### config.mk
export PLATFORM = asap7
export DESIGN_NAME = i2c_target_receiver
export DESIGN_NICKNAME = d
export VERILOG_FILES = /design/src/rtl/i2c_pkg.sv /design/src/rtl/dff.sv /design/src/rtl/i2c_bus_sampler.sv /design/src/rtl/i2c_target_receiver.sv
export SDC_FILE = /design/constraint.sdc
export NUM_CORES = 1
export LEC_CHECK = 0
export BUFFER_PORTS_ARGS = -buffer_cell BUFx3_ASAP7_75t_R
export CORE_MARGIN = 3
export CORE_UTILIZATION = 50
export CORNER = BC
export DETAILED_ROUTE_END_ITERATION = 7
export PLACE_DENSITY_LB_ADDON = 0.2
export SLEW_MARGIN = 10
export SYNTH_ARGS = -nofsm -noshare
export SYNTH_HDL_FRONTEND = slang
export SYNTH_SLANG_ARGS = --single-unit
### constraint.sdc
# times in ps, capacitances in fF
create_clock -name clk -period 220 [get_ports clk]
set_input_delay 22 -clock clk [delete_from_list [all_inputs] [get_ports clk]]
set_output_delay 22 -clock clk [all_outputs]
set_load 1 [all_outputs]
### src/rtl/i2c_pkg.sv
// rtl/i2c_pkg.sv - shared I2C target types and widths
package i2c_pkg;
  localparam int I2C_ADDR_W = 7;
  localparam int BYTE_W     = 8;

  typedef enum logic [2:0] {
    IDLE, ADDR, ADDR_ACK, WR_DATA, WR_ACK, RD_DATA, RD_ACK, WAIT_STOP
  } i2c_state_e;
endpackage

### src/rtl/dff.sv
// rtl/dff.sv - storage flop with synchronous active-high reset to a fixed value
module dff #(
  parameter int           W       = 1,
  parameter logic [W-1:0] RST_VAL = '0
) (
  input  logic         clk,
  input  logic         reset,
  input  logic [W-1:0] d,
  output logic [W-1:0] q
);
  always_ff @(posedge clk) begin
    if (reset) q <= RST_VAL;
    else       q <= d;
  end
endmodule

### src/rtl/i2c_bus_sampler.sv
// rtl/i2c_bus_sampler.sv - synchronizes SCL/SDA and flags SCL edges and START/STOP
module i2c_bus_sampler #(
  parameter int SYNC_STAGES = 2
) (
  input  logic clk,
  input  logic reset,
  input  logic scl_i,
  input  logic sda_i,
  output logic sda_s,
  output logic scl_rise,
  output logic scl_fall,
  output logic start_cond,
  output logic stop_cond
);
  logic [SYNC_STAGES:0] scl_chain, sda_chain;
  logic scl_s, scl_prev, sda_prev;

  assign scl_chain[0] = scl_i;
  assign sda_chain[0] = sda_i;

  // Everything resets to 1 so an idle bus produces no edges after reset.
  for (genvar i = 0; i < SYNC_STAGES; i++) begin : g_sync
    dff #(.W(2), .RST_VAL(2'b11)) u_sync (
      .clk(clk), .reset(reset),
      .d({scl_chain[i], sda_chain[i]}),
      .q({scl_chain[i+1], sda_chain[i+1]})
    );
  end

  assign scl_s = scl_chain[SYNC_STAGES];
  assign sda_s = sda_chain[SYNC_STAGES];

  dff #(.W(2), .RST_VAL(2'b11)) u_prev (
    .clk(clk), .reset(reset), .d({scl_s, sda_s}), .q({scl_prev, sda_prev})
  );

  assign scl_rise   = scl_s & ~scl_prev;
  assign scl_fall   = ~scl_s & scl_prev;
  assign start_cond = scl_s & scl_prev & sda_prev & ~sda_s;
  assign stop_cond  = scl_s & scl_prev & ~sda_prev & sda_s;
endmodule

### src/rtl/i2c_target_receiver.sv
// rtl/i2c_target_receiver.sv - I2C target: address match, write receive, read serialize
module i2c_target_receiver import i2c_pkg::*; #(
  parameter logic [I2C_ADDR_W-1:0] TARGET_ADDR = 7'h50,
  parameter int                    SYNC_STAGES = 2
) (
  input  logic              clk,
  input  logic              reset,
  input  logic              scl_i,
  input  logic              sda_i,
  output logic              sda_oe,
  output logic [BYTE_W-1:0] rx_data,
  output logic              rx_valid,
  input  logic [BYTE_W-1:0] tx_data,
  output logic              tx_load,
  output logic              addr_match,
  output logic              start_det,
  output logic              stop_det,
  output logic              nack_det,
  output logic              busy
);
  logic sda_s, scl_rise, scl_fall, start_cond, stop_cond;

  i2c_bus_sampler #(.SYNC_STAGES(SYNC_STAGES)) u_sampler (
    .clk(clk), .reset(reset), .scl_i(scl_i), .sda_i(sda_i), .sda_s(sda_s),
    .scl_rise(scl_rise), .scl_fall(scl_fall),
    .start_cond(start_cond), .stop_cond(stop_cond)
  );

  logic [2:0]        state_q;
  i2c_state_e        state, state_d;
  logic [3:0]        cnt, cnt_d;
  logic [6:0]        sh, sh_d, tx_sh, tx_d;
  logic [BYTE_W-1:0] rxd_d;
  logic rw, rw_d, oe_d, am_d, busy_d, rxv_d, txl_d, sd_d, pd_d, nk_d;

  assign state = i2c_state_e'(state_q);

  dff #(.W(3), .RST_VAL(3'(IDLE))) u_state (.clk(clk), .reset(reset), .d(3'(state_d)), .q(state_q));
  dff #(.W(4)) u_cnt   (.clk(clk), .reset(reset), .d(cnt_d),  .q(cnt));
  dff #(.W(7)) u_sh    (.clk(clk), .reset(reset), .d(sh_d),   .q(sh));
  dff #(.W(7)) u_tx    (.clk(clk), .reset(reset), .d(tx_d),   .q(tx_sh));
  dff #(.W(8)) u_rxd   (.clk(clk), .reset(reset), .d(rxd_d),  .q(rx_data));
  dff #(.W(1)) u_rw    (.clk(clk), .reset(reset), .d(rw_d),   .q(rw));
  dff #(.W(1)) u_oe    (.clk(clk), .reset(reset), .d(oe_d),   .q(sda_oe));
  dff #(.W(1)) u_am    (.clk(clk), .reset(reset), .d(am_d),   .q(addr_match));
  dff #(.W(1)) u_busy  (.clk(clk), .reset(reset), .d(busy_d), .q(busy));
  dff #(.W(5)) u_pulse (.clk(clk), .reset(reset), .d({rxv_d, txl_d, sd_d, pd_d, nk_d}),
                        .q({rx_valid, tx_load, start_det, stop_det, nack_det}));

  always_comb begin
    state_d = state;
    cnt_d   = cnt;
    sh_d    = sh;
    tx_d    = tx_sh;
    rxd_d   = rx_data;
    rw_d    = rw;
    oe_d    = sda_oe;
    am_d    = addr_match;
    busy_d  = busy;
    rxv_d   = 1'b0;
    txl_d   = 1'b0;
    sd_d    = 1'b0;
    pd_d    = 1'b0;
    nk_d    = 1'b0;
    if (stop_cond) begin
      state_d = IDLE;
      cnt_d   = '0;
      oe_d    = 1'b0;
      am_d    = 1'b0;
      busy_d  = 1'b0;
      pd_d    = 1'b1;
    end else if (start_cond) begin
      state_d = ADDR;
      cnt_d   = '0;
      oe_d    = 1'b0;
      am_d    = 1'b0;
      busy_d  = 1'b1;
      sd_d    = 1'b1;
    end else begin
      unique case (state)
        IDLE: ;
        ADDR: if (scl_rise) begin
          sh_d  = {sh[5:0], sda_s};
          cnt_d = cnt + 4'd1;
          if (cnt == 4'd7) begin
            rw_d    = sda_s;
            state_d = (sh == TARGET_ADDR) ? ADDR_ACK : WAIT_STOP;
          end
        end
        // sda_oe doubles as the ACK-slot phase: low before the slot, high inside it.
        ADDR_ACK: if (scl_fall) begin
          if (!sda_oe) begin
            oe_d = 1'b1;
            am_d = 1'b1;
          end else begin
            cnt_d = '0;
            if (rw) begin
              txl_d   = 1'b1;
              tx_d    = tx_data[6:0];
              oe_d    = ~tx_data[7];
              state_d = RD_DATA;
            end else begin
              oe_d    = 1'b0;
              state_d = WR_DATA;
            end
          end
        end
        WR_DATA: if (scl_rise) begin
          sh_d  = {sh[5:0], sda_s};
          cnt_d = cnt + 4'd1;
          if (cnt == 4'd7) begin
            rxd_d   = {sh, sda_s};
            rxv_d   = 1'b1;
            state_d = WR_ACK;
          end
        end
        WR_ACK: if (scl_fall) begin
          if (!sda_oe) oe_d = 1'b1;
          else begin
            oe_d    = 1'b0;
            cnt_d   = '0;
            state_d = WR_DATA;
          end
        end
        RD_DATA: if (scl_fall) begin
          cnt_d = cnt + 4'd1;
          if (cnt == 4'd7) begin
            oe_d    = 1'b0;
            state_d = RD_ACK;
          end else begin
            oe_d = ~tx_sh[6];
            tx_d = {tx_sh[5:0], 1'b0};
          end
        end
        // A fall here can only follow an ACK rise; a NACK rise has already left.
        RD_ACK: if (scl_rise && sda_s) begin
          nk_d    = 1'b1;
          state_d = WAIT_STOP;
        end else if (scl_fall) begin
          cnt_d   = '0;
          txl_d   = 1'b1;
          tx_d    = tx_data[6:0];
          oe_d    = ~tx_data[7];
          state_d = RD_DATA;
        end
        WAIT_STOP: oe_d = 1'b0;
        default: state_d = IDLE;
      endcase
    end
  end
endmodule

[Word-level counts from Yosys, hierarchy flattened]
Index checks and enable logic that the tools add are counted.
Operators by class
  multiply operators: 0
  muxes and demuxes: 51
  add/subtract/negate cells: 1
  bitwise logic cells: 19
  order comparisons: 0
  shift operators: 0
  equality and inequality tests: 38
  div/mod/pow operators: 0
  reduce and logical (&&, ||, !) cells: 21
Operator list (count)
  7-bit two-way mux: 7
  3-bit two-way mux: 14
  3-bit inequality test (second input constant): 9
  4-bit two-way mux: 6
  12-bit AND reduction: 2
  2-bit inequality test (second input constant): 11
  7-bit one-hot mux with 3 select lines: 1
  1-bit two-way mux: 19
  3-bit one-hot mux with 6 select lines: 1
  4-bit one-hot mux with 4 select lines: 1
  3-bit equality test (second input constant): 4
  2-bit by 1-bit inequality test with 1-bit output (second input constant): 6
  1-bit NOT: 12
  10-bit AND reduction: 1
  5-bit AND reduction: 2
  1-bit AND: 7
  7-bit equality test (second input constant): 1
  7-bit AND reduction: 1
  7-bit nonzero test: 1
  3-bit by 2-bit equality test with 1-bit output (second input constant): 2
  3-bit by 2-bit inequality test with 1-bit output (second input constant): 2
  6-bit AND reduction: 1
  6-bit nonzero test: 1
  2-bit OR reduction: 3
  other kinds (15): 15
Word-level totals
  bits in registers: 44
  logic and storage cells: 148
  memory bits (read-only): 0
  bits in latches: 0
  memories kept: 0
  output and inout bits: 16
  bits of input ports: 12
  RAM bits: 0

[Logic depth before layout (Yosys ltp)]
Gate-level depths: netlist of run 1.
  depth after elaboration: 6
  mapped depth: 10
  mapped depth without buffers: 6

[Cells and area by module]
From an unflattened synthesis of run 1, not the netlist that was laid out.
Unflattened totals
  cells, all modules: 305
  area, all modules: 35.896 um2
By module, submodules not included
  i2c_target_receiver: sequential area each 0.000 um2, instances 1, area each 15.105 um2, cells each 156
  dff at u_sh ...: sequential area each 2.041 um2, instances 2, area each 3.033 um2, cells each 22
  dff at u_rxd: sequential area each 2.333 um2, instances 1, area each 3.470 um2, cells each 25
  dff at u_sampler.g_sync[0].u_sync ...: sequential area each 0.583 um2, instances 3, area each 0.846 um2, cells each 6
  dff at u_pulse: sequential area each 1.458 um2, instances 1, area each 2.493 um2, cells each 16
  dff at u_am ...: sequential area each 0.292 um2, instances 4, area each 0.539 um2, cells each 4
  dff at u_cnt: sequential area each 1.166 um2, instances 1, area each 2.012 um2, cells each 13
  dff at u_state: sequential area each 0.875 um2, instances 1, area each 1.516 um2, cells each 10
  i2c_bus_sampler: sequential area each 0.000 um2, instances 1, area each 0.539 um2, cells each 7

[Worst setup path after synthesis of run 1]
Ideal clock, no wire load.
  kind: register to register
  from: reg u_sampler.u_prev.q[1]
  to: reg u_rxd.q[7]
  cell stages (with the launch flop): 10
  path buffers: 3
  setup time: 15.2 ps
  slack: -2.0 ps
  arrival time: 206.8 ps
  clock period less this slack: 222.0 ps
  data required time: 204.8 ps
  path through: DFFHQNx1 INVx1 OR3x2 OR2x2 BUFx6f OR3x1 BUFx6f BUFx12f NAND2x1 OA211x2
On the way
  word-level cells in the longest chain between the ends: 5
  elaborated cells on any way between the ends: 10
  those cells by class: 9 x bitwise; 1 x reduce/logical
Ends and longest elaborated chain
  from (decl): RTL line dff.sv:9  | output logic [W-1:0] q
  from (signal assigned): RTL line dff.sv:12  | if (reset) q <= RST_VAL;
  from (signal assigned): RTL line dff.sv:13  | else q <= d;
  1-bit AND: RTL line i2c_bus_sampler.sv:39, i2c_bus_sampler.sv:40
  1-bit AND, on equally long branches (2 in series): RTL line i2c_bus_sampler.sv:40, i2c_bus_sampler.sv:39
  1-bit NOT (no line)
  5-bit AND reduction (no line) *
  to (signal assigned): RTL line dff.sv:12
  to (signal assigned): RTL line dff.sv:13
  to (decl): RTL line dff.sv:9
Mark *: on every way between the ends. The rest lies on a longest branch, timed or not.
A chain may end at the register's enable or synchronous reset.

[Final worst setup path of run 1]
  from: reg u_state.q[2]
  to: reg u_tx.q[3]
On the way
  word-level cells in the longest chain between the ends: 3
  elaborated cells on any way between the ends: 13
  those cells by class: 10 x eq/ne; 1 x mux; 2 x reduce/logical
Ends and longest elaborated chain
  from (decl): RTL line dff.sv:9
  from (signal assigned): RTL line dff.sv:12
  from (signal assigned): RTL line dff.sv:13
  3-bit by 2-bit equality test with 1-bit output or 3-bit equality test (tied branches): RTL line i2c_target_receiver.sv:80  | unique case (state)
  2-bit by 1-bit inequality test with 1-bit output (no line) (tied with other cells)
  10-bit AND reduction (no line)
  to (signal assigned): RTL line dff.sv:12
  to (signal assigned): RTL line dff.sv:13
  to (decl): RTL line dff.sv:9
Several ways; a longest one is shown, not always the timed one.

==> metrics.cfg, run 1 <==
[worst_hold_path]
holdCritPathClass=in2reg
min_delay_worst_endpoint=u_tx.q[0]
hp-start=tx_data[0]
timing.hold.worst_path_depth=3

[setup_path]
critical_path_cell_by_cell=BUFx3 -> NOR2x1 -> AO32x1 -> NAND2x1 -> OA211x2
critical_path.max_stage_delay_ps=55
critical_path.top_delay_family=compound AO/OA/AOI/OAI gates
ff2ff_path_depth=5
end_kind=flop
wp_data_required_ps=253
setup.worst_path.class=reg2reg
crit_path_max_fanout=12
cp_num_buf_inv=1
origin_of_the_critical_flop_to_flop_path=u_state.q[2]
worst-endpoint-arrival_ps=241
crit_path_top_delay_cell=DFFHQNx1_ASAP7_75t_R
regToRegEndpoint=u_tx.q[3]
worst-r2r-setup-slack_ps=11
setup.worst_path.start_class=flop

[global_route]
sum_of_overflow_across_all_layers_after_global_routing=0
global_route_wire_length_before_repair_um=918
grt_util_all_layers=0.0354
via_count_of_the_first_global_routing_pass=1990
grt.busiest_layer=M2
pin_count_of_the_biggest_net_entering_global_routing=26
grt_use_m3=0.0637
grt_util_m4=0.0198
m2_usage=0.0812

[detailed_routing]
drt-total-wl_um=576
firstDrtPassIters=2
ant_nets=0
remaining_drc_errors=0
route.detailed.vias_per_inst=6.23
route.detailed.wl_per_inst_um=1.64
route.vias.total=2185
drt_iter0_drcs=77

[sta]
total_of_endpoints_with_negative_setup_slack_in_the_final_report=0
timing.max_slew.rel_slack=0.679
skew_ps=3.94
max_freq_mhz=4790
worst_pin_slew_ps=103
grt_setup_unrepaired=no
setup_tns_ps=0
final.setup.worst_slack_ps=11.4
layout_worst_path_cycle_share=0.948
final_max_slew_viol_count=0
fin_crit_ps=209
hold_violations=0

[synthesis]
synthDominantAreaCellType=DFFHQNx1_ASAP7_75t_R
share_of_async_settable_or_async_resettable_flops_after_synthesis=0
yosys_register_bits=44
ys_warn_count=1
post_synthesis_area_per_instance_um2=0.124
synth.lib_cells_used.distinct=29
ys_seq_area_frac=0.402
synth_nets=269
synth_top_area_frac=0.402
synthesis.instances=257
post_synth_instance_area_um2=31.9
biggest_area_contributors_in_the_synthesized_netlist=DFFHQNx1_ASAP7_75t_R 40%, NAND2x1_ASAP7_75t_R 9.3%, OA211x2_ASAP7_75t_R 9.1%
dominantRegCellSynth=DFFHQNx1_ASAP7_75t_R

[pwr]
vdd_ir_drop_max_uv=4190
power.leakage_nw=24.8
totalPowerFinal_mw=0.676
power.density_mw_per_mm2=18200

[layout]
area_delta_synth_final_pct=16.2
sequential_cell_area_um2=12.8
finish.net_count=306
final_layout_size_suffix_gt1_frac=0.356
antenna_cells_inserted=0
number_of_filler_instances_in_the_final_layout=338
multi_input_comb_area_um2=15.8

[clock_network]
max-clock-path-buffers=2
post_cts.resized_instances=0
ctsHoldBuffers=4
tritoncts_num_sinks=44
cts_buffers=5
htreeDepth=2
postCtsSetupBuffers=0
root_buffer=BUFx2_ASAP7_75t_R
cts_tree=done
clk_latency_ps=41
cts.reportedPaths.clkPinSlew_ps=30

[die]
die_height_um=14.0
initial_core_util=0.532
dieArea_um2=196
num_io_pins=28
core_area_um2=60.0
die_w_um=14.0
fp-row-count=28

[place]
dp_hpwl_um=443
globalplace.congestion=0.518
portBuffers=27
post-place-ws_ps=12.6

[outcome]
outcome=finished, final reports clean

[flow_run]
maxCapViolCount=0

[worst max path at each step]
stage / cells past startpoint / end / start / slack, ps
floorplan: 9 / u_rxd.q[7] / u_sampler.u_prev.q[1] / 2
global placement: 6 / u_tx.q[4] / u_state.q[2] / 17
detailed placement: 6 / u_tx.q[3] / u_state.q[2] / 13
CTS: 5 / u_tx.q[3] / u_state.q[2] / 14
global route: 5 / u_tx.q[3] / u_state.q[2] / 7
finish: 5 / u_tx.q[3] / u_state.q[2] / 11
[cells in the mapped netlist (all sizes together) (2+ instances only)]
cell	count
OR4	3
NOR2	17
AOI21	6
AND2	7
INV	39
OA21	10
NOR3	2
DFFHQN	44
AND4	2
AO32	2
OR3	12
OR2	4
NAND2	34
AO21	16
OAI21	2
OA211	25
AND3	11
BUF	15
[sequential cells by signal, summed over array words and instances (netlist names)]
register	flops
u_rxd.q	8
u_sh.q	7
u_tx.q	7
u_pulse.q	5
u_cnt.q	4
u_sampler.g_sync.u_sync.q	4
u_state.q	3
u_sampler.u_prev.q	2
u_am.q	1
u_busy.q	1
u_oe.q	1
u_rw.q	1
[power by group]
group,switching (mW),internal [mW],total (mW),leakage [nW]
combinational,0.0645,0.0596,0.124,16.8
clock,0.103,0.125,0.228,0.951
sequential,0.0112,0.312,0.323,7.06
[area by class of cell]
| class | count | area share |
|---|---|---|
| flip-flops and latches | 44 | 0.346 |
| repair buffers | 45 | 0.106 |
| inverters | 39 | 0.0476 |
| multi-input cells | 159 | 0.426 |
| clock inverters | 1 | 0.00197 |
| clock buffers | 7 | 0.0279 |
| well taps | 56 | 0.0440 |
[logic make-up (layout without fill, tap and decap cells)]
| group | count (synthesis) | after routing | share of synthesized area |
|---|---|---|---|
| simple gates | 93 | 93 | 0.263 |
| compound gates | 65 | 65 | 0.228 |
| buf+inv | 54 | 92 | 0.103 |
| fa+ha+maj | 1 | 1 | 0.00411 |
| flops | 44 | 44 | 0.402 |
[worst min-delay path, stage by stage]
cell                delay [ps]
BUFx3_ASAP7_75t_R           10
AND4x1_ASAP7_75t_R           9
OA21x2_ASAP7_75t_R          16
[routing by layer]
metal / share of wire / wire length, um
M2: 0.43 / 249
M3: 0.44 / 253
M4: 0.11 / 61
M5: 0.021 / 12
M6: 0 / 0
M7: 0 / 0
[per-stage QoR]
stage	hold WS [ps]	std cells	area, um^2	utilization
3_5_place_dp	31.1	339	35.7	0.595
2_1_floorplan	26.5	257	31.9	-
4_1_cts	1.51	351	37.1	0.618
3_3_place_gp	30.7	339	35.7	0.595
5_1_grt	0.780	351	37.1	0.618
6_report	2.15	351	37.1	0.618
[placed cells by master, fill, tap and decap left out, drive strengths merged, types with 2 or more instances in the layout]
cell type	instances
BUF	52
DFFHQN	44
INV	40
NAND2	34
OA211	25
NOR2	17
AO21	16
OR3	12
AND3	11
OA21	10
AND2	7
AOI21	6
OR2	4
OR4	3
NOR3	2
AO32	2
AND4	2
OAI21	2
Power figures use the tool's default switching activity.
==> run 2: changes to the inputs <==
CORE_MARGIN = 1   (was 3)
CTS_BUF_LIST = BUFx8_ASAP7_75t_R   (was default)
==> run 2 against run 1 <==
  * Die area is 49% lower
  * Maximum frequency grew 3.3%
  * Final cell count is 0.57% higher
  * Wire length shrank 8.9%
  * Global-route usage rose by 3.3 points
  * Count of clock-buffer cells in the layout is 2 lower
  * Critical path depth rose by 2
  * Clock skew shrank 1.4 ps
  * Largest power group unchanged
==> metrics.cfg, run 2 (synthesis results as in run 1) <==
[layout]
largest-register=u_rxd.q
antenna_cells_inserted=0
largest_registers=u_rxd.q (8), u_sh.q (7), u_tx.q (7)
area_delta_synth_final_pct=16.5
final_layout_size_suffix_gt1_frac=0.356
largest_register_ff_count=8
final_common_cell=DFFHQNx1_ASAP7_75t_R
most-common-layout-cells=44 x DFFHQNx1_ASAP7_75t_R, 41 x BUFx3_ASAP7_75t_R, 37 x INVx1_ASAP7_75t_R, 34 x NAND2x1_ASAP7_75t_R, 25 x OA211x2_ASAP7_75t_R
finish.net_count=306

[die]
dieArea_um2=99.8
fp-row-count=29
die_height_um=9.99
initial_core_util=0.513
die_w_um=9.99
num_io_pins=28
core_area_um2=62.2

[setup_path]
ff2ff_path_depth=7
worst-endpoint-arrival_ps=236
end_kind=flop
crit_path_max_fanout=7
setup.worst_path.start_class=flop
regToRegEndpoint=u_cnt.q[3]
setup.worst_path.class=reg2reg
wp_data_required_ps=254
worst-r2r-setup-slack_ps=18
origin_of_the_critical_flop_to_flop_path=u_state.q[1]

[clock_network]
htreeDepth=2
cts.reportedPaths.clkPinSlew_ps=15
tritoncts_num_sinks=44
cts_buffers=5
cts_tree=done
root_buffer=BUFx8_ASAP7_75t_R
clk_latency_ps=37
max-clock-path-buffers=2

[global_route]
global_route_wire_length_before_repair_um=876
grt_util_m4=0.0283
pin_count_of_the_biggest_net_entering_global_routing=24
grt_util_all_layers=0.0687
via_count_of_the_first_global_routing_pass=1987
m2_usage=0.159
grt_use_m3=0.124
grt.busiest_layer=M2
sum_of_overflow_across_all_layers_after_global_routing=0

[sta]
hold_violations=0
layout_worst_path_cycle_share=0.918
worst_pin_slew_ps=91.6
total_of_endpoints_with_negative_setup_slack_in_the_final_report=0
max_freq_mhz=4950
skew_ps=2.49
grt_setup_unrepaired=no
final_max_slew_viol_count=0
setup_tns_ps=0
fin_crit_ps=202
timing.max_slew.rel_slack=0.714
final.setup.worst_slack_ps=18.1

[place]
globalplace.congestion=0.545
post-place-ws_ps=16.0
portBuffers=27
dp_hpwl_um=386

[pwr]
power_report.internal_total_mw=0.486
power.density_mw_per_mm2=18200
power.switching_mw=0.191
power.leakage_nw=24.8
clock_power_frac=0.337
p_seq_frac=0.478
p_comb_frac=0.185
vdd_ir_drop_max_uv=4540
sw_frac_of_total=0.282
totalPowerFinal_mw=0.677

[detailed_routing]
firstDrtPassIters=2
route.detailed.wl_per_inst_um=1.49
ant_nets=0
drt_iter0_drcs=52
drt-total-wl_um=525
remaining_drc_errors=0
route.detailed.vias_per_inst=6.26
route.vias.total=2210

[outcome]
outcome=finished, final reports clean

[worst_hold_path]
hp-start=tx_data[0]
timing.hold.worst_path_depth=3
min_delay_worst_endpoint=u_tx.q[0]
holdCritPathClass=in2reg

[flow_run]
maxCapViolCount=0

run 2: final cells by class:
class | count | area, um^2
Multi-Input combinational cell | 159 | 15.8
Clock inverter | 3 | 0.277
Inverter | 39 | 1.76
Sequential cell | 44 | 12.8
Tap cell | 58 | 1.69
Timing Repair Buffer | 45 | 3.95
Fill cell | 319 | 25.0
Clock buffer | 5 | 0.875
run 2: layer usage:
layer	vias to the layer above	wire (um)
M1	928	-
M6	0	0
M7	-	0
M5	0	15
M2	1150	218
M4	17	48
M3	115	243
run 2: timing repair:
| action | in CTS | in global routing |
|---|---|---|
| hold buffers | 2 | 1 |
| setup buffers | 0 | 0 |
| hold endpoints to repair | 2 | 2 |
| resized for setup | 0 | 0 |
| setup endpoints to repair | 0 | 0 |
run 2: worst max path at each step:
stage | start | end | slack [ps] | cells after the start
finish | u_state.q[1] | u_cnt.q[3] | 18 | 7
global route | u_state.q[1] | u_tx.q[4] | 12 | 5
CTS | u_state.q[2] | u_tx.q[4] | 21 | 5
detailed placement | u_state.q[1] | u_tx.q[1] | 16 | 6
global placement | u_state.q[2] | u_state.q[0] | 19 | 7
floorplan | u_sampler.u_prev.q[1] | u_rxd.q[7] | 2 | 9
run 2: power by group through the flow:
stage | sequential [mW] | combinational (mW) | clock [mW]
floorplan | 0.330 | 0.105 | 0
CTS | 0.324 | 0.125 | 0.232
detailed placement | 0.334 | 0.123 | 0
finish | 0.324 | 0.125 | 0.228
global route | 0.324 | 0.130 | 0.240
global placement | 0.334 | 0.123 | 0
run 2: through the flow:
step                      cells  cell area (um^2)   util  hold slack (ps)
after detailed placement    342              35.8  0.576             31.0
final                       353              37.2  0.598             7.66
after global routing        353              37.2  0.598             5.77
after floorplan             257              31.9      -             26.5
after global placement      342              35.8  0.576             30.6
after CTS                   352              37.1  0.597            0.670
run 2: worst max-delay path, cell delays in order (launching register included):
cell                  delay (ps)
DFFHQNx1_ASAP7_75t_R          59
INVx1_ASAP7_75t_R             14
BUFx3_ASAP7_75t_R             21
OR4x1_ASAP7_75t_R             26
AO21x1_ASAP7_75t_R            28
NAND2x1_ASAP7_75t_R           20
AOI21x1_ASAP7_75t_R           10
OA21x2_ASAP7_75t_R            17
==> run 3: changes to the inputs <==
RECOVER_POWER = 100   (was default)
==> run 3 against run 2 <==
  * Combinational power about the same
  * Critical path type unchanged
  * Clock skew down 0.10 ps
  * Power down 0.31%
  * Register-to-register slack worse by 3 ps
  * Critical path depth unchanged
  * Clock power about the same
  * Global-route usage unchanged
  * Core utilization down 0.56 points
  * Final cell count unchanged
  * Non-clock buffer count unchanged
  * Wire length down 0.38%
  * Count of clock-buffer cells in the layout unchanged
==> metrics.cfg, run 3 (synthesis results as in run 1) <==
[setup_path]
wp_data_required_ps=254
setup.worst_path.start_class=flop
critical_path.top_delay_family=flip-flops
crit_path_top_delay_cell=DFFHQNx1_ASAP7_75t_R
critical_path_cell_count=7
crit_path_max_fanout=7
cp_num_buf_inv=2
worst-r2r-setup-slack_ps=16
critical_path.max_stage_delay_ps=58
critical_path_cell_by_cell=INVx1 -> BUFx2 -> OR4x1 -> AO21x1 -> NAND2x1 -> AOI21x1 -> OA21x2
origin_of_the_critical_flop_to_flop_path=u_state.q[1]
ff2ff_path_depth=7
setup.worst_path.class=reg2reg
regToRegEndpoint=u_cnt.q[3]
worst-endpoint-arrival_ps=238
end_kind=flop

[clock_network]
post_cts.resized_instances=0
clk_latency_ps=37
tritoncts_num_sinks=44
cts.reportedPaths.clkPinSlew_ps=14
ctsHoldBuffers=2
postCtsSetupBuffers=0
root_buffer=BUFx8_ASAP7_75t_R
cts_tree=done
cts_buffers=5
max-clock-path-buffers=2
htreeDepth=2

[worst_hold_path]
holdCritPathClass=in2reg
min_delay_worst_endpoint=u_tx.q[0]
timing.hold.worst_path_depth=3
hp-start=tx_data[0]

[detailed_routing]
remaining_drc_errors=0
drt-total-wl_um=523
route.detailed.wl_per_inst_um=1.48
wl_m4_um=45
m3RoutedLength_um=242
route.detailed.vias_per_inst=6.20
ant_nets=0
drt_iter0_drcs=48
firstDrtPassIters=2
route.vias.total=2188
wirelength_m2_um=221

[die]
dieArea_um2=99.8
initial_core_util=0.513
fp-row-count=29
core_area_um2=62.2
die_height_um=9.99
die_w_um=9.99
num_io_pins=28

[layout]
finish.net_count=306
area_delta_synth_final_pct=15.4
largest_register_ff_count=8
antenna_cells_inserted=0
largest-register=u_rxd.q
finish.instance_area_um2=36.8
final_layout_size_suffix_gt1_frac=0.353
multi_input_comb_area_um2=15.8
number_of_filler_instances_in_the_final_layout=336
sequential_cell_area_um2=12.8
largest_registers=u_rxd.q (8), u_sh.q (7), u_tx.q (7)
layout.core_utilization=0.593
most-common-layout-cells=44 x DFFHQNx1_ASAP7_75t_R, 37 x INVx1_ASAP7_75t_R, 34 x NAND2x1_ASAP7_75t_R, 26 x BUFx2_ASAP7_75t_R, 25 x OA211x2_ASAP7_75t_R
final_common_cell=DFFHQNx1_ASAP7_75t_R

[sta]
skew_ps=2.39
setup_tns_ps=0
timing.max_slew.rel_slack=0.715
worst_pin_slew_ps=91.1
layout_worst_path_cycle_share=0.929
max_freq_mhz=4890
final_max_slew_viol_count=0
hold_violations=0
grt_setup_unrepaired=no
fin_crit_ps=204
total_of_endpoints_with_negative_setup_slack_in_the_final_report=0

[global_route]
global_route_wire_length_before_repair_um=876
pin_count_of_the_biggest_net_entering_global_routing=24
grt_util_all_layers=0.0687
via_count_of_the_first_global_routing_pass=1987
sum_of_overflow_across_all_layers_after_global_routing=0

[outcome]
outcome=finished, final reports clean

[pwr]
vdd_ir_drop_max_uv=4530
totalPowerFinal_mw=0.675
power.leakage_nw=24.0
power.density_mw_per_mm2=18300

[place]
globalplace.congestion=0.545
dp_hpwl_um=386
portBuffers=27
post_dp_cell_area_um2=35.8

[flow_run]
maxCapViolCount=0

==> run 3: changes by cell type in the layout (fill, tap and decap cells not counted) <==
cell and delta:
BUFx2_ASAP7_75t_R +23, BUFx3_ASAP7_75t_R -23, OR3x1_ASAP7_75t_R +1, OR3x2_ASAP7_75t_R -1
==> run 3: per-layer routing <==
metal | share of wire | track usage
M6 | 0 | 0
M4 | 0.086 | 0.0283
M2 | 0.42 | 0.159
M7 | 0 | 0
M5 | 0.027 | 0.0257
M3 | 0.46 | 0.124
==> run 3: worst max-delay path by stage <==
stage / endpoint / slack [ps] / from
detailed placement: u_tx.q[1] / 16 / u_state.q[1]
finish: u_cnt.q[3] / 16 / u_state.q[1]
global route: u_cnt.q[3] / 10 / u_state.q[1]
global placement: u_state.q[0] / 19 / u_state.q[2]
floorplan: u_rxd.q[7] / 2 / u_sampler.u_prev.q[1]
CTS: u_tx.q[4] / 21 / u_state.q[2]
==> run 3: area by class of cell <==
type / instances / share of cell area
Multi-Input combinational cell: 159 / 0.429
Timing Repair Buffer: 45 / 0.0981
Clock inverter: 3 / 0.00752
Clock buffer: 5 / 0.0237
Sequential cell: 44 / 0.348
Inverter: 39 / 0.0479
Tap cell: 58 / 0.0459
==> run 3: through the flow <==
step                setup slack, ps  hold slack (ps)  instances
detailed placement             16.0             31.0        342
global route                   10.4             5.78        353
global placement               19.4             30.6        342
floorplan                      2.17             26.5        257
finish                         15.5             7.71        353
CTS                            21.0            0.670        352
==> run 3: power by group <==
group          total, mW  internal (mW)  switching, mW
clock              0.228          0.113          0.115
sequential         0.324          0.314         0.0101
combinational      0.123         0.0581         0.0652
total              0.675          0.485          0.191
==> run 3: worst reg2reg max path, stage delays in order, from the launching register on <==
cell and delay (ps):
DFFHQNx1_ASAP7_75t_R 58, INVx1_ASAP7_75t_R 14, BUFx2_ASAP7_75t_R 24, OR4x1_ASAP7_75t_R 28, AO21x1_ASAP7_75t_R 28, NAND2x1_ASAP7_75t_R 21
AOI21x1_ASAP7_75t_R 11, OA21x2_ASAP7_75t_R 17
